[config.mk]
export PLATFORM = ihp-sg13g2
export DESIGN_NAME = tweet_player
export DESIGN_NICKNAME = d
export VERILOG_FILES = /design/src/rtl/tweet_pkg.sv /design/src/rtl/uart_bit_timer.sv /design/src/rtl/tweet_player.sv
export SDC_FILE = /design/constraint.sdc
export NUM_CORES = 1
export LEC_CHECK = 0
export BUFFER_PORTS_ARGS = -buffer_cell sg13g2_buf_4
export CAP_MARGIN = 0
export CORE_MARGIN = 20
export CORE_UTILIZATION = 40
export CTS_CLUSTER_SIZE = 8
export DETAILED_ROUTE_END_ITERATION = 6
export RECOVER_POWER = 50
export SYNTH_ARGS = -nofsm -noshare
export SYNTH_HDL_FRONTEND = slang
export SYNTH_SLANG_ARGS = --single-unit
export TNS_END_PERCENT = 100
[constraint.sdc]
create_clock -name sysclk -period 1.25 [get_ports sysclk]
set_input_delay 0.1875 -clock sysclk [delete_from_list [all_inputs] [get_ports sysclk]]
set_output_delay 0.1875 -clock sysclk [all_outputs]
set_load 0.05 [all_outputs]
[src/rtl/tweet_pkg.sv]
// ============================================================================
// Module      : tweet_pkg
// Description : Shared constants and the playback state encoding used by the
//               tweetboard message player. State PARITY exists only when
//               TWEET_PLAYER_PARITY_EN is defined.
// Revision    : 1.0 - initial release
// ============================================================================
`default_nettype none

package tweet_pkg;

  localparam int CLKS_PER_BIT_DEFAULT = 5208;
  localparam int MAX_CHARS_DEFAULT    = 160;
  localparam int VALID_BIT            = 15;

  typedef enum logic [3:0] {
    ST_IDLE   = 4'd0,
    ST_FETCH  = 4'd1,
    ST_CHECK  = 4'd2,
    ST_START  = 4'd3,
    ST_DATA   = 4'd4,
`ifdef TWEET_PLAYER_PARITY_EN
    ST_PARITY = 4'd8,
`endif
    ST_STOP   = 4'd5,
    ST_NEXT   = 4'd6,
    ST_DONE   = 4'd7
  } state_t;

endpackage

`default_nettype wire

[src/rtl/uart_bit_timer.sv]
// ============================================================================
// Module      : uart_bit_timer
// Description : Baud counter. Runs 0..CLKS_PER_BIT-1, asserts tick on the
//               last count and wraps to 0. A synchronous clear restarts it.
// Revision    : 1.0 - initial release
// ============================================================================
`default_nettype none

module uart_bit_timer
  import tweet_pkg::*;
#(
  parameter int CLKS_PER_BIT = CLKS_PER_BIT_DEFAULT
) (
  input  logic sysclk,
  input  logic reset,
  input  logic clear,
  output logic tick
);

  localparam int              CNT_W = (CLKS_PER_BIT > 1) ? $clog2(CLKS_PER_BIT) : 1;
  localparam logic [CNT_W-1:0] LAST = CNT_W'(CLKS_PER_BIT - 1);

  logic [CNT_W-1:0] count;

  assign tick = (count == LAST);

  // Free-running bit-period counter, restarted by reset or clear
  always_ff @(posedge sysclk) begin
    if (reset || clear) begin
      count <= '0;
    end else if (tick) begin
      count <= '0;
    end else begin
      count <= count + 1'b1;
    end
  end

endmodule

`default_nettype wire

[src/rtl/tweet_player.sv]
// ============================================================================
// Module      : tweet_player
// Description : Reads characters from the message RAM starting at address 0
//               and serialises them on a UART line (8N1). Playback ends at
//               the first invalid word, at MAX_CHARS, or after an abort.
//               Define TWEET_PLAYER_PARITY_EN to add an even-parity bit.
// Revision    : 1.0 - initial release
// ============================================================================
`default_nettype none

module tweet_player
  import tweet_pkg::*;
#(
  parameter int CLKS_PER_BIT = CLKS_PER_BIT_DEFAULT,
  parameter int MAX_CHARS    = MAX_CHARS_DEFAULT,
  parameter int ADDR_W       = 8,
  parameter int WORD_W       = 16
) (
  input  logic              sysclk,
  input  logic              reset,
  input  logic              go,
  input  logic              abort,
  output logic [ADDR_W-1:0] ram_addr,
  input  logic [WORD_W-1:0] ram_rdata,
  output logic              tx,
  output logic              busy,
  output logic              done,
  output logic [ADDR_W-1:0] char_count
);

  state_t          state;
  state_t          state_next;
  logic            tick;
  logic            timer_clear;
  logic [7:0]      shreg;
  logic [2:0]      bit_idx;
  logic            abort_latch;
  logic [ADDR_W:0] count_inc;
  logic            last_char;
  logic            word_valid;
  logic            unused_rdata;
`ifdef TWEET_PLAYER_PARITY_EN
  logic            parity_bit;
`endif

  // Middle RAM bits carry nothing this engine needs
  assign unused_rdata = ^ram_rdata[WORD_W-2:8];

  assign word_valid  = ram_rdata[WORD_W-1];
  assign count_inc   = {1'b0, char_count} + 1'b1;
  assign last_char   = (count_inc == (ADDR_W+1)'(MAX_CHARS));
  // Every state change restarts the bit period from zero
  assign timer_clear = (state_next != state);

  uart_bit_timer #(
    .CLKS_PER_BIT (CLKS_PER_BIT)
  ) u_bit_timer (
    .sysclk (sysclk),
    .reset  (reset),
    .clear  (timer_clear),
    .tick   (tick)
  );

  // State register
  always_ff @(posedge sysclk) begin
    if (reset) begin
      state <= ST_IDLE;
    end else begin
      state <= state_next;
    end
  end

  // Next-state decode
  always_comb begin
    state_next = state;
    case (state)
      ST_IDLE:  if (go) state_next = ST_FETCH;
      ST_FETCH: state_next = ST_CHECK;
      ST_CHECK: state_next = (!word_valid || abort_latch) ? ST_DONE : ST_START;
      ST_START: if (tick) state_next = ST_DATA;
`ifdef TWEET_PLAYER_PARITY_EN
      ST_DATA:   if (tick && bit_idx == 3'd7) state_next = ST_PARITY;
      ST_PARITY: if (tick) state_next = ST_STOP;
`else
      ST_DATA:   if (tick && bit_idx == 3'd7) state_next = ST_STOP;
`endif
      ST_STOP:  if (tick) state_next = ST_NEXT;
      ST_NEXT:  state_next = last_char ? ST_DONE : ST_FETCH;
      ST_DONE:  state_next = ST_IDLE;
      default:  state_next = ST_IDLE;
    endcase
  end

  // Address, count, abort latch and character shift register
  always_ff @(posedge sysclk) begin
    if (reset) begin
      ram_addr    <= '0;
      char_count  <= '0;
      abort_latch <= 1'b0;
      shreg       <= '0;
      bit_idx     <= '0;
`ifdef TWEET_PLAYER_PARITY_EN
      parity_bit  <= 1'b0;
`endif
    end else begin
      if (state != ST_IDLE && abort) begin
        abort_latch <= 1'b1;
      end
      case (state)
        ST_IDLE: begin
          if (go) begin
            ram_addr    <= '0;
            char_count  <= '0;
            abort_latch <= 1'b0;
          end
        end
        ST_CHECK: begin
          shreg      <= ram_rdata[7:0];
          bit_idx    <= '0;
`ifdef TWEET_PLAYER_PARITY_EN
          parity_bit <= ^ram_rdata[7:0];
`endif
        end
        ST_DATA: begin
          if (tick) begin
            shreg   <= {1'b0, shreg[7:1]};
            bit_idx <= bit_idx + 3'd1;
          end
        end
        ST_NEXT: begin
          char_count <= count_inc[ADDR_W-1:0];
          if (!last_char) begin
            ram_addr <= ram_addr + 1'b1;
          end
        end
        default: ;
      endcase
    end
  end

  // Line level decoded from the registered state; idle/gap/stop are high
  always_comb begin
    tx = 1'b1;
    case (state)
      ST_START:  tx = 1'b0;
      ST_DATA:   tx = shreg[0];
`ifdef TWEET_PLAYER_PARITY_EN
      ST_PARITY: tx = parity_bit;
`endif
      default:   tx = 1'b1;
    endcase
  end

  assign busy = (state != ST_IDLE);
  assign done = (state == ST_DONE);

endmodule

`default_nettype wire

==> results of run 1 <==
stage by stage:
stage | hold WS, ns | worst slack (ns) | cell area (um^2)
global route | 0.1146 | -0.03267 | 5274
global placement | 0.2897 | 0.06356 | 5231
floorplan | 0.2769 | 0.001014 | 4623
finish | 0.1413 | 0.05307 | 5274
detailed placement | 0.2967 | 0.03403 | 5231
CTS | 0.1272 | 0.02244 | 5385
worst max path at each step:
stage / endpoint / slack [ns] / cells past startpoint / from
2_1_floorplan: ram_addr[5]$_SDFFE_PP0P_ / 0.001 / 6 / char_count[3]$_SDFFE_PP0P_
3_3_place_gp: bit_idx[1]$_SDFFE_PP0P_ / 0.06 / 6 / u_bit_timer.count[1]$_SDFF_PP0_
3_5_place_dp: bit_idx[1]$_SDFFE_PP0P_ / 0.03 / 6 / u_bit_timer.count[2]$_SDFF_PP0_
4_1_cts: bit_idx[1]$_SDFFE_PP0P_ / 0.02 / 6 / u_bit_timer.count[2]$_SDFF_PP0_
5_1_grt: tx / -0.03 / 5 / state[2]$_SDFF_PP0_
6_report: bit_idx[1]$_SDFFE_PP0P_ / 0.05 / 7 / u_bit_timer.count[2]$_SDFF_PP0_
flip-flops by register name, summed over array words and instances, names as in the netlist:
name	cells
bit_idx	3
abort_latch	1
state	3
shreg	8
ram_addr	8
char_count	8
u_bit_timer.count	13
where the power goes:
part | switching [mW] | total, mW | internal (mW)
Clock | 0.326 | 0.601 | 0.274
Sequential | 0.0230 | 2.00 | 1.98
Combinational | 0.191 | 0.310 | 0.118
routing by layer:
| layer | vias up | track usage [%] |
|---|---|---|
| Metal4 | 0 | 0 |
| Metal3 | 12 | 8.173 |
| Metal5 | - | 0 |
| Metal2 | 891 | 13.71 |
| Metal1 | 1150 | - |
cell type report:
type                       count  area [um^2]
multi-input combinational    198         1967
clock buffer                   9        130.6
sequential                    44         2159
clock inverter                 4        21.77
timing repair buffer          65        595.1
inverter                      15        81.65
tie                           44        319.3
fill                         615         4868
cell usage after synthesis (all sizes together), types with 8 or more instances:
cell,count
o21ai,22
buf,11
nand2b,8
a221oi,8
xor2,8
nand2,19
a21o,9
inv,15
nor3,10
nand4,9
nand3,11
nor2,30
dfrbpq,44
a21oi,19
timing repair:
| action | in CTS | in global routing |
|---|---|---|
| endpoints found under the setup margin | 1 | 22 |
| pin swaps | 0 | 1 |
| resized for setup | 1 | 3 |
| setup buffers | 0 | 1 |
worst register-to-register path, delay by kind of cell (launching register included):
kind | cells | stage delay (ns)
and+or+nand+nor | 4 | 0.42
buffers and inverters | 2 | 0.26
DFF | 1 | 0.22
muxes | 1 | 0.18
logic make-up after synthesis:
kind of cell | Yosys count
compound gates | 62
xor+xnor | 14
other cells | 1
simple gates | 121
mux | 1
flops | 44
buf+inv | 26
==> metrics.txt, run 1 <==
# TYPE chip_impl_metric gauge
chip_impl_metric{name="routed_length_on_metal3",unit="mm"} 3.095
chip_impl_info{name="tritoncts",value="done"} 1
chip_impl_metric{name="htree_num_levels",unit=""} 3
chip_impl_metric{name="leakage",unit="nW"} 317.2
chip_impl_metric{name="timing.final.hold_violations",unit=""} 0
chip_impl_info{name="synthTopCellsByArea",value="dfrbpq_1 (50%), nor2_1 (4.9%), o21ai_1 (4.6%), a21oi_1 (4.0%), nand2_1 (3.2%)"} 1
chip_impl_metric{name="floorplan.rows",unit=""} 26
chip_impl_metric{name="max-clock-path-buffers",unit=""} 2
chip_impl_metric{name="synth_compound_area_share",unit="%"} 14.98
chip_impl_metric{name="layout.core_utilization",unit="%"} 52.00
chip_impl_metric{name="yosysSeqAreaShare",unit="%"} 50.00
chip_impl_info{name="outcome",value="finished clean"} 1
chip_impl_metric{name="worst-slew-pin-transition",unit="ns"} 0.3269
chip_impl_info{name="crit_family",value="simple AND/OR/NAND/NOR gates"} 1
chip_impl_metric{name="min_delay_path_depth",unit=""} 3
chip_impl_metric{name="die_x",unit="um"} 143.8
chip_impl_metric{name="synth.cell_area",unit="um^2"} 4311
chip_impl_metric{name="layout_min_cycle_time",unit="ns"} 1.197
chip_impl_metric{name="grt_first_pass_wirelength",unit="mm"} 12.28
chip_impl_metric{name="port-buffer-count",unit=""} 31
chip_impl_metric{name="area.growth.synth_to_final",unit="%"} 22.35
chip_impl_info{name="layout.cells.most_common",value="buf_1"} 1
chip_impl_metric{name="detailedRoute.firstIterationViolations",unit=""} 125
chip_impl_metric{name="die_h",unit="um"} 143.8
chip_impl_metric{name="timing.critical_path.slowest_cell_delay",unit="ns"} 0.22
chip_impl_metric{name="well_tap_count",unit=""} 0
chip_impl_metric{name="yosysUniqueCellTypes",unit=""} 32
chip_impl_metric{name="fp.coreArea",unit="um^2"} 10140
chip_impl_metric{name="antenna_cells",unit=""} 0
chip_impl_metric{name="synth_xor_xnor_area_share",unit="%"} 4.714
chip_impl_metric{name="worstPathMaxFanout",unit=""} 4
chip_impl_metric{name="detailed_route_via_count",unit=""} 2053
chip_impl_metric{name="fanout_violations",unit=""} 0
chip_impl_metric{name="initial_antenna_violation_count",unit=""} 0
chip_impl_metric{name="pin_count_of_the_biggest_net_entering_global_routing",unit=""} 9
chip_impl_info{name="synth.largest_area_cell",value="dfrbpq_1"} 1
chip_impl_metric{name="fin_skew",unit="ns"} 0.004419
chip_impl_info{name="clock_root_buffer",value="buf_4"} 1
chip_impl_metric{name="timing.critical_path.arrival",unit="ns"} 1.31
chip_impl_metric{name="design.portCount",unit=""} 39
chip_impl_metric{name="dr.pass1.iters",unit=""} 4
chip_impl_info{name="critPathLaunchType",value="flop"} 1
chip_impl_metric{name="final_antenna_violating_net_count",unit=""} 0
chip_impl_metric{name="cell_count_after_synthesis",unit=""} 269
chip_impl_metric{name="post_cts_hold_buffer_count",unit=""} 0
chip_impl_metric{name="worst-endpoint-required",unit="ns"} 1.36
chip_impl_metric{name="grt.overflow.total",unit=""} 0
chip_impl_metric{name="final_layout_size_suffix_gt1_share",unit="%"} 8.971
chip_impl_metric{name="number_of_cells_after_detailed_placement",unit=""} 365
chip_impl_metric{name="peak_supply_drop",unit="uV"} 5183
chip_impl_metric{name="power_per_unit_of_standard_cell_area",unit="nW/um^2"} 552.2
chip_impl_metric{name="setup_tns",unit="ns"} 0
chip_impl_info{name="layout_common_cells",value="buf_1 (45), tiehi (44), dfrbpq_1 (42), nor2_1 (29), buf_4 (25)"} 1
chip_impl_metric{name="yosys.area_share.simple",unit="%"} 25.46
chip_impl_info{name="hold-path-endpoint",value="shreg[7]$_SDFFE_PP0P_"} 1
chip_impl_metric{name="worst-r2r-cell-count",unit=""} 7
chip_impl_info{name="critical_path.reg2reg.startpoint",value="u_bit_timer.count[2]$_SDFF_PP0_"} 1
chip_impl_metric{name="syn-mean-instance-area",unit="um^2"} 16.03
chip_impl_metric{name="drcViolationCount",unit=""} 0
chip_impl_metric{name="finalSetupViolCount",unit=""} 0
chip_impl_metric{name="min_period_over_period",unit="%"} 95.75
chip_impl_info{name="critPathSlowestCell",value="dfrbpq_1"} 1
chip_impl_metric{name="tritoncts.num_buffers",unit=""} 9
chip_impl_metric{name="final_max_slew_viol_count",unit=""} 0
chip_impl_metric{name="metal4_wirelength",unit="um"} 64
chip_impl_metric{name="ys.warnings.count",unit=""} 1
chip_impl_metric{name="cts_num_sinks",unit=""} 44
chip_impl_metric{name="clkLatencyLatePin",unit="ns"} 0.23
chip_impl_metric{name="post_synth_mux_area_share",unit="%"} 0.4209
chip_impl_info{name="crit_path_capture_type",value="flop"} 1
chip_impl_metric{name="synth_top_area_share",unit="%"} 50.00
chip_impl_metric{name="routed_wire_length_per_instance",unit="um"} 19.35
chip_impl_metric{name="report.power.total",unit="mW"} 2.912
chip_impl_info{name="worst_hold_startpoint",value="ram_rdata[7]"} 1
chip_impl_metric{name="die-area",unit="um^2"} 20680
chip_impl_info{name="crit_path_cell_trace",value="and3_1 -> nand4_1 -> buf_4 -> nor2_1 -> buf_1 -> mux2_1 -> nand3_1"} 1
chip_impl_metric{name="timing.reg2reg.setup_slack",unit="ns"} 0.05
chip_impl_metric{name="maxClockFrequency",unit="MHz"} 835.5
chip_impl_info{name="hp-class",value="in -> reg"} 1
chip_impl_metric{name="start_util",unit="%"} 42.50
chip_impl_metric{name="max_cap_viol_count",unit=""} 0
chip_impl_info{name="route.top_layer_used",value="Metal4"} 1
chip_impl_info{name="criticalPathCategory",value="reg -> reg"} 1
chip_impl_info{name="dominantRegCellSynth",value="dfrbpq_1"} 1
chip_impl_info{name="synth_comb_area_leader",value="simple AND/OR/NAND/NOR gates"} 1
chip_impl_metric{name="gr-usage-all-layers",unit="%"} 5.309
chip_impl_info{name="unrepaired_setup_endpoints_after_global_routing",value="yes"} 1
chip_impl_metric{name="crit_buf_inv",unit=""} 2
chip_impl_metric{name="number_of_global_route_vias_before_repair",unit=""} 2147
chip_impl_metric{name="post_drt_via_cell_ratio",unit=""} 5.417
chip_impl_metric{name="relative_slew_slack",unit="%"} 86.96
chip_impl_metric{name="num-nets-final",unit=""} 397
chip_impl_metric{name="totalWireLength",unit="mm"} 7.334
chip_impl_info{name="timing.rr.end",value="bit_idx[1]$_SDFFE_PP0P_"} 1
chip_impl_metric{name="instances_no_fill",unit=""} 379
chip_impl_metric{name="gp_weighted_congestion",unit=""} 0.4605
chip_impl_metric{name="synth.ff_latch_count",unit=""} 44
chip_impl_metric{name="detailedPlacementHpwl",unit="mm"} 5.725
chip_impl_metric{name="metal2Wirelength",unit="mm"} 4.174
chip_impl_metric{name="cts.reportedPaths.clkPinSlew",unit="ns"} 0.05
No activity file was read; power rests on OpenSTA's default activity.
==> inputs of run 2 (changes only) <==
--- a/config.mk
+++ b/config.mk
@@ -11,6 +11,7 @@
 export CORE_UTILIZATION = 40
 export CTS_CLUSTER_SIZE = 8
 export DETAILED_ROUTE_END_ITERATION = 6
+export PLACE_DENSITY = 0.64
 export RECOVER_POWER = 50
 export SYNTH_ARGS = -nofsm -noshare
 export SYNTH_HDL_FRONTEND = slang
==> metrics.txt, run 2 (synthesis gave the netlist of run 1 again) <==
# TYPE chip_impl_metric gauge
chip_impl_metric{name="power_per_unit_of_standard_cell_area",unit="nW/um^2"} 552.3
chip_impl_metric{name="die_x",unit="um"} 143.8
chip_impl_metric{name="pwr-share-clk",unit="%"} 20.4
chip_impl_metric{name="final_max_slew_viol_count",unit=""} 0
chip_impl_metric{name="detailed_route_via_count",unit=""} 2089
chip_impl_metric{name="min_delay_path_depth",unit=""} 3
chip_impl_metric{name="max_cap_viol_count",unit=""} 0
chip_impl_metric{name="routed_length_on_metal3",unit="mm"} 3.080
chip_impl_metric{name="totalWireLength",unit="mm"} 7.589
chip_impl_metric{name="netSwitchingFraction",unit="%"} 18.44
chip_impl_info{name="timing.critical_path.to",value="shreg[5]$_SDFFE_PP0P_"} 1
chip_impl_info{name="crit_family",value="simple AND/OR/NAND/NOR gates"} 1
chip_impl_metric{name="fanout_violations",unit=""} 0
chip_impl_metric{name="instances_no_fill",unit=""} 379
chip_impl_info{name="layout_common_cells",value="buf_1 (45), tiehi (44), dfrbpq_1 (43), nor2_1 (29), o21ai_1 (22)"} 1
chip_impl_metric{name="layout_min_cycle_time",unit="ns"} 1.159
chip_impl_metric{name="pin_count_of_the_biggest_net_entering_global_routing",unit=""} 9
chip_impl_info{name="regMostFlops",value="u_bit_timer.count"} 1
chip_impl_metric{name="dr.pass1.iters",unit=""} 4
chip_impl_metric{name="peak_supply_drop",unit="uV"} 3860
chip_impl_metric{name="grt_first_pass_wirelength",unit="mm"} 12.07
chip_impl_metric{name="htree_num_levels",unit=""} 3
chip_impl_info{name="critical_path.reg2reg.startpoint",value="u_bit_timer.count[1]$_SDFF_PP0_"} 1
chip_impl_info{name="crit_path_capture_type",value="flop"} 1
chip_impl_metric{name="power_frac_seq",unit="%"} 68.7
chip_impl_metric{name="maxClockFrequency",unit="MHz"} 862.7
chip_impl_metric{name="grt.overflow.total",unit=""} 0
chip_impl_metric{name="worst-slew-pin-transition",unit="ns"} 0.3174
chip_impl_metric{name="drcViolationCount",unit=""} 0
chip_impl_metric{name="postLayoutCellArea",unit="um^2"} 5273
chip_impl_metric{name="max-clock-path-buffers",unit=""} 2
chip_impl_metric{name="cell_internal_pwr",unit="mW"} 2.375
chip_impl_metric{name="design.portCount",unit=""} 39
chip_impl_metric{name="fp.coreArea",unit="um^2"} 10140
chip_impl_metric{name="antenna_cells",unit=""} 0
chip_impl_metric{name="metal2Wirelength",unit="mm"} 4.220
chip_impl_metric{name="switchingPower",unit="uW"} 536.9
chip_impl_metric{name="finalSetupViolCount",unit=""} 0
chip_impl_metric{name="gp_weighted_congestion",unit=""} 0.4606
chip_impl_metric{name="area.growth.synth_to_final",unit="%"} 22.31
chip_impl_metric{name="tritoncts.num_buffers",unit=""} 9
chip_impl_metric{name="gr-usage-all-layers",unit="%"} 5.214
chip_impl_metric{name="metal4_wirelength",unit="um"} 266
chip_impl_metric{name="placed_area",unit="um^2"} 5200
chip_impl_metric{name="leakage",unit="nW"} 316.8
chip_impl_metric{name="die_h",unit="um"} 143.8
chip_impl_info{name="critPathLaunchType",value="flop"} 1
chip_impl_info{name="crit_path_cell_trace",value="and3_2 -> nand4_1 -> buf_2 -> nor3_2 -> nor2_2 -> a221oi_1"} 1
chip_impl_metric{name="worst_slack",unit="ns"} 0.09082
chip_impl_info{name="critPathSlowestCell",value="dfrbpq_1"} 1
chip_impl_metric{name="port-buffer-count",unit=""} 31
chip_impl_metric{name="detailedPlacementHpwl",unit="mm"} 5.783
chip_impl_metric{name="number_of_global_route_vias_before_repair",unit=""} 2031
chip_impl_metric{name="fin_skew",unit="ns"} 0.005405
chip_impl_metric{name="well_tap_count",unit=""} 0
chip_impl_metric{name="relative_slew_slack",unit="%"} 87.34
chip_impl_metric{name="cts_num_sinks",unit=""} 44
chip_impl_metric{name="share_comb_of_total_power",unit="%"} 10.9
chip_impl_metric{name="cts.reportedPaths.clkPinSlew",unit="ns"} 0.04
chip_impl_info{name="outcome",value="finished clean"} 1
chip_impl_metric{name="floorplan.rows",unit=""} 26
chip_impl_info{name="criticalPathCategory",value="reg -> reg"} 1
chip_impl_metric{name="timing.critical_path.slowest_cell_delay",unit="ns"} 0.23
chip_impl_metric{name="start_util",unit="%"} 42.50
chip_impl_info{name="clock_root_buffer",value="buf_4"} 1
chip_impl_metric{name="routed_wire_length_per_instance",unit="um"} 20.02
chip_impl_info{name="hp-class",value="in -> reg"} 1
chip_impl_info{name="layout.cells.most_common",value="buf_1"} 1
chip_impl_metric{name="initial_antenna_violation_count",unit=""} 0
chip_impl_metric{name="min_period_over_period",unit="%"} 92.73
chip_impl_metric{name="final_antenna_violating_net_count",unit=""} 0
chip_impl_metric{name="crit_buf_inv",unit=""} 1
chip_impl_metric{name="final_layout_size_suffix_gt1_share",unit="%"} 9.499
chip_impl_metric{name="die-area",unit="um^2"} 20680
chip_impl_metric{name="worst-r2r-cell-count",unit=""} 6
chip_impl_metric{name="detailedRoute.firstIterationViolations",unit=""} 107
chip_impl_info{name="tritoncts",value="done"} 1
chip_impl_metric{name="clkLatencyLatePin",unit="ns"} 0.23
chip_impl_metric{name="largest_reg_flops",unit=""} 13
chip_impl_metric{name="path_depth",unit=""} 6
chip_impl_metric{name="timing.critical_path.arrival",unit="ns"} 1.24
chip_impl_metric{name="timing.final.hold_violations",unit=""} 0
chip_impl_info{name="timing.rr.end",value="shreg[5]$_SDFFE_PP0P_"} 1
chip_impl_metric{name="worstPathMaxFanout",unit=""} 7
chip_impl_metric{name="number_of_cells_after_detailed_placement",unit=""} 363
chip_impl_metric{name="post_drt_via_cell_ratio",unit=""} 5.512
chip_impl_metric{name="num-nets-final",unit=""} 397
chip_impl_info{name="crit_start",value="u_bit_timer.count[1]$_SDFF_PP0_"} 1
chip_impl_metric{name="timing.reg2reg.setup_slack",unit="ns"} 0.09
chip_impl_metric{name="worst-endpoint-required",unit="ns"} 1.33
chip_impl_metric{name="dp_slack",unit="ns"} 0.03745
run 2: cell types whose count changed in the layout (fill, tap and decap cells not counted):
cell,delta
buf_4,-4
buf_2,+3
nor2b_1,-2
nor2b_2,+2
and3_1,-1
and3_2,+1
buf_8,+1
dfrbpq_1,+1
dfrbpq_2,-1
run 2: per-layer routing:
metal / part of all wire, % / up-vias / track usage [%]
Metal4: 3.5 / 2 / 0
Metal2: 56 / 888 / 13.83
Metal3: 41 / 48 / 7.753
Metal1: - / 1151 / -
Metal5: 0.29 / - / 0
run 2: layout make-up:
cell class,count,area (um^2)
multi-input cells,198,1974
clock inverters,4,21.77
tie cells,44,319.3
flip-flops and latches,44,2157
fillers,626,4870
repair buffers,65,587.9
clock buffers,9,130.6
inverters,15,81.65
run 2: worst min-delay path, delay by kind of cell:
kind	cells	cell delay, ns
AOI/OAI and AO/OA	1	0.06
buffers and inverters	1	0.06
and+or+nand+nor	1	0.03
run 2: per-stage QoR:
| stage | power, mW | hold slack [ns] | utilization [%] | setup TNS (ns) |
|---|---|---|---|---|
| global route | 3.029 | 0.1241 | 51.99 | -0.02574 |
| finish | 2.912 | 0.1445 | 51.99 | 0 |
| detailed placement | 2.331 | 0.2949 | 51.27 | 0 |
| CTS | 2.937 | 0.1318 | 52.83 | 0 |
| floorplan | 2.235 | 0.2769 | - | 0 |
| global placement | 2.329 | 0.2910 | 51.27 | 0 |
run 2: worst min path at each step:
stage | from | end | slack (ns)
floorplan | shreg[7]$_SDFFE_PP0P_ | shreg[6]$_SDFFE_PP0P_ | 0.28
global placement | shreg[7]$_SDFFE_PP0P_ | shreg[7]$_SDFFE_PP0P_ | 0.29
detailed placement | shreg[7]$_SDFFE_PP0P_ | shreg[6]$_SDFFE_PP0P_ | 0.29
CTS | ram_rdata[7] | shreg[7]$_SDFFE_PP0P_ | 0.13
global route | ram_rdata[7] | shreg[7]$_SDFFE_PP0P_ | 0.12
finish | ram_rdata[7] | shreg[7]$_SDFFE_PP0P_ | 0.14
run 2: repair_timing:
action                                  4_1_cts  5_1_grt
pin swaps                                     0        2
setup buffers                                 0        3
hold buffers                                  0        0
endpoints found under the setup margin        1       28
gates resized for setup                       2        6
run 2: power by group through the flow:
stage                     Sequential [mW]  Clock [mW]  Combinational [mW]
after CTS                            2.00       0.628               0.309
after global placement               2.03           0               0.304
after floorplan                      2.02           0               0.213
after detailed placement             2.03           0               0.304
after global routing                 2.00       0.675               0.351
final                                2.00       0.593               0.318
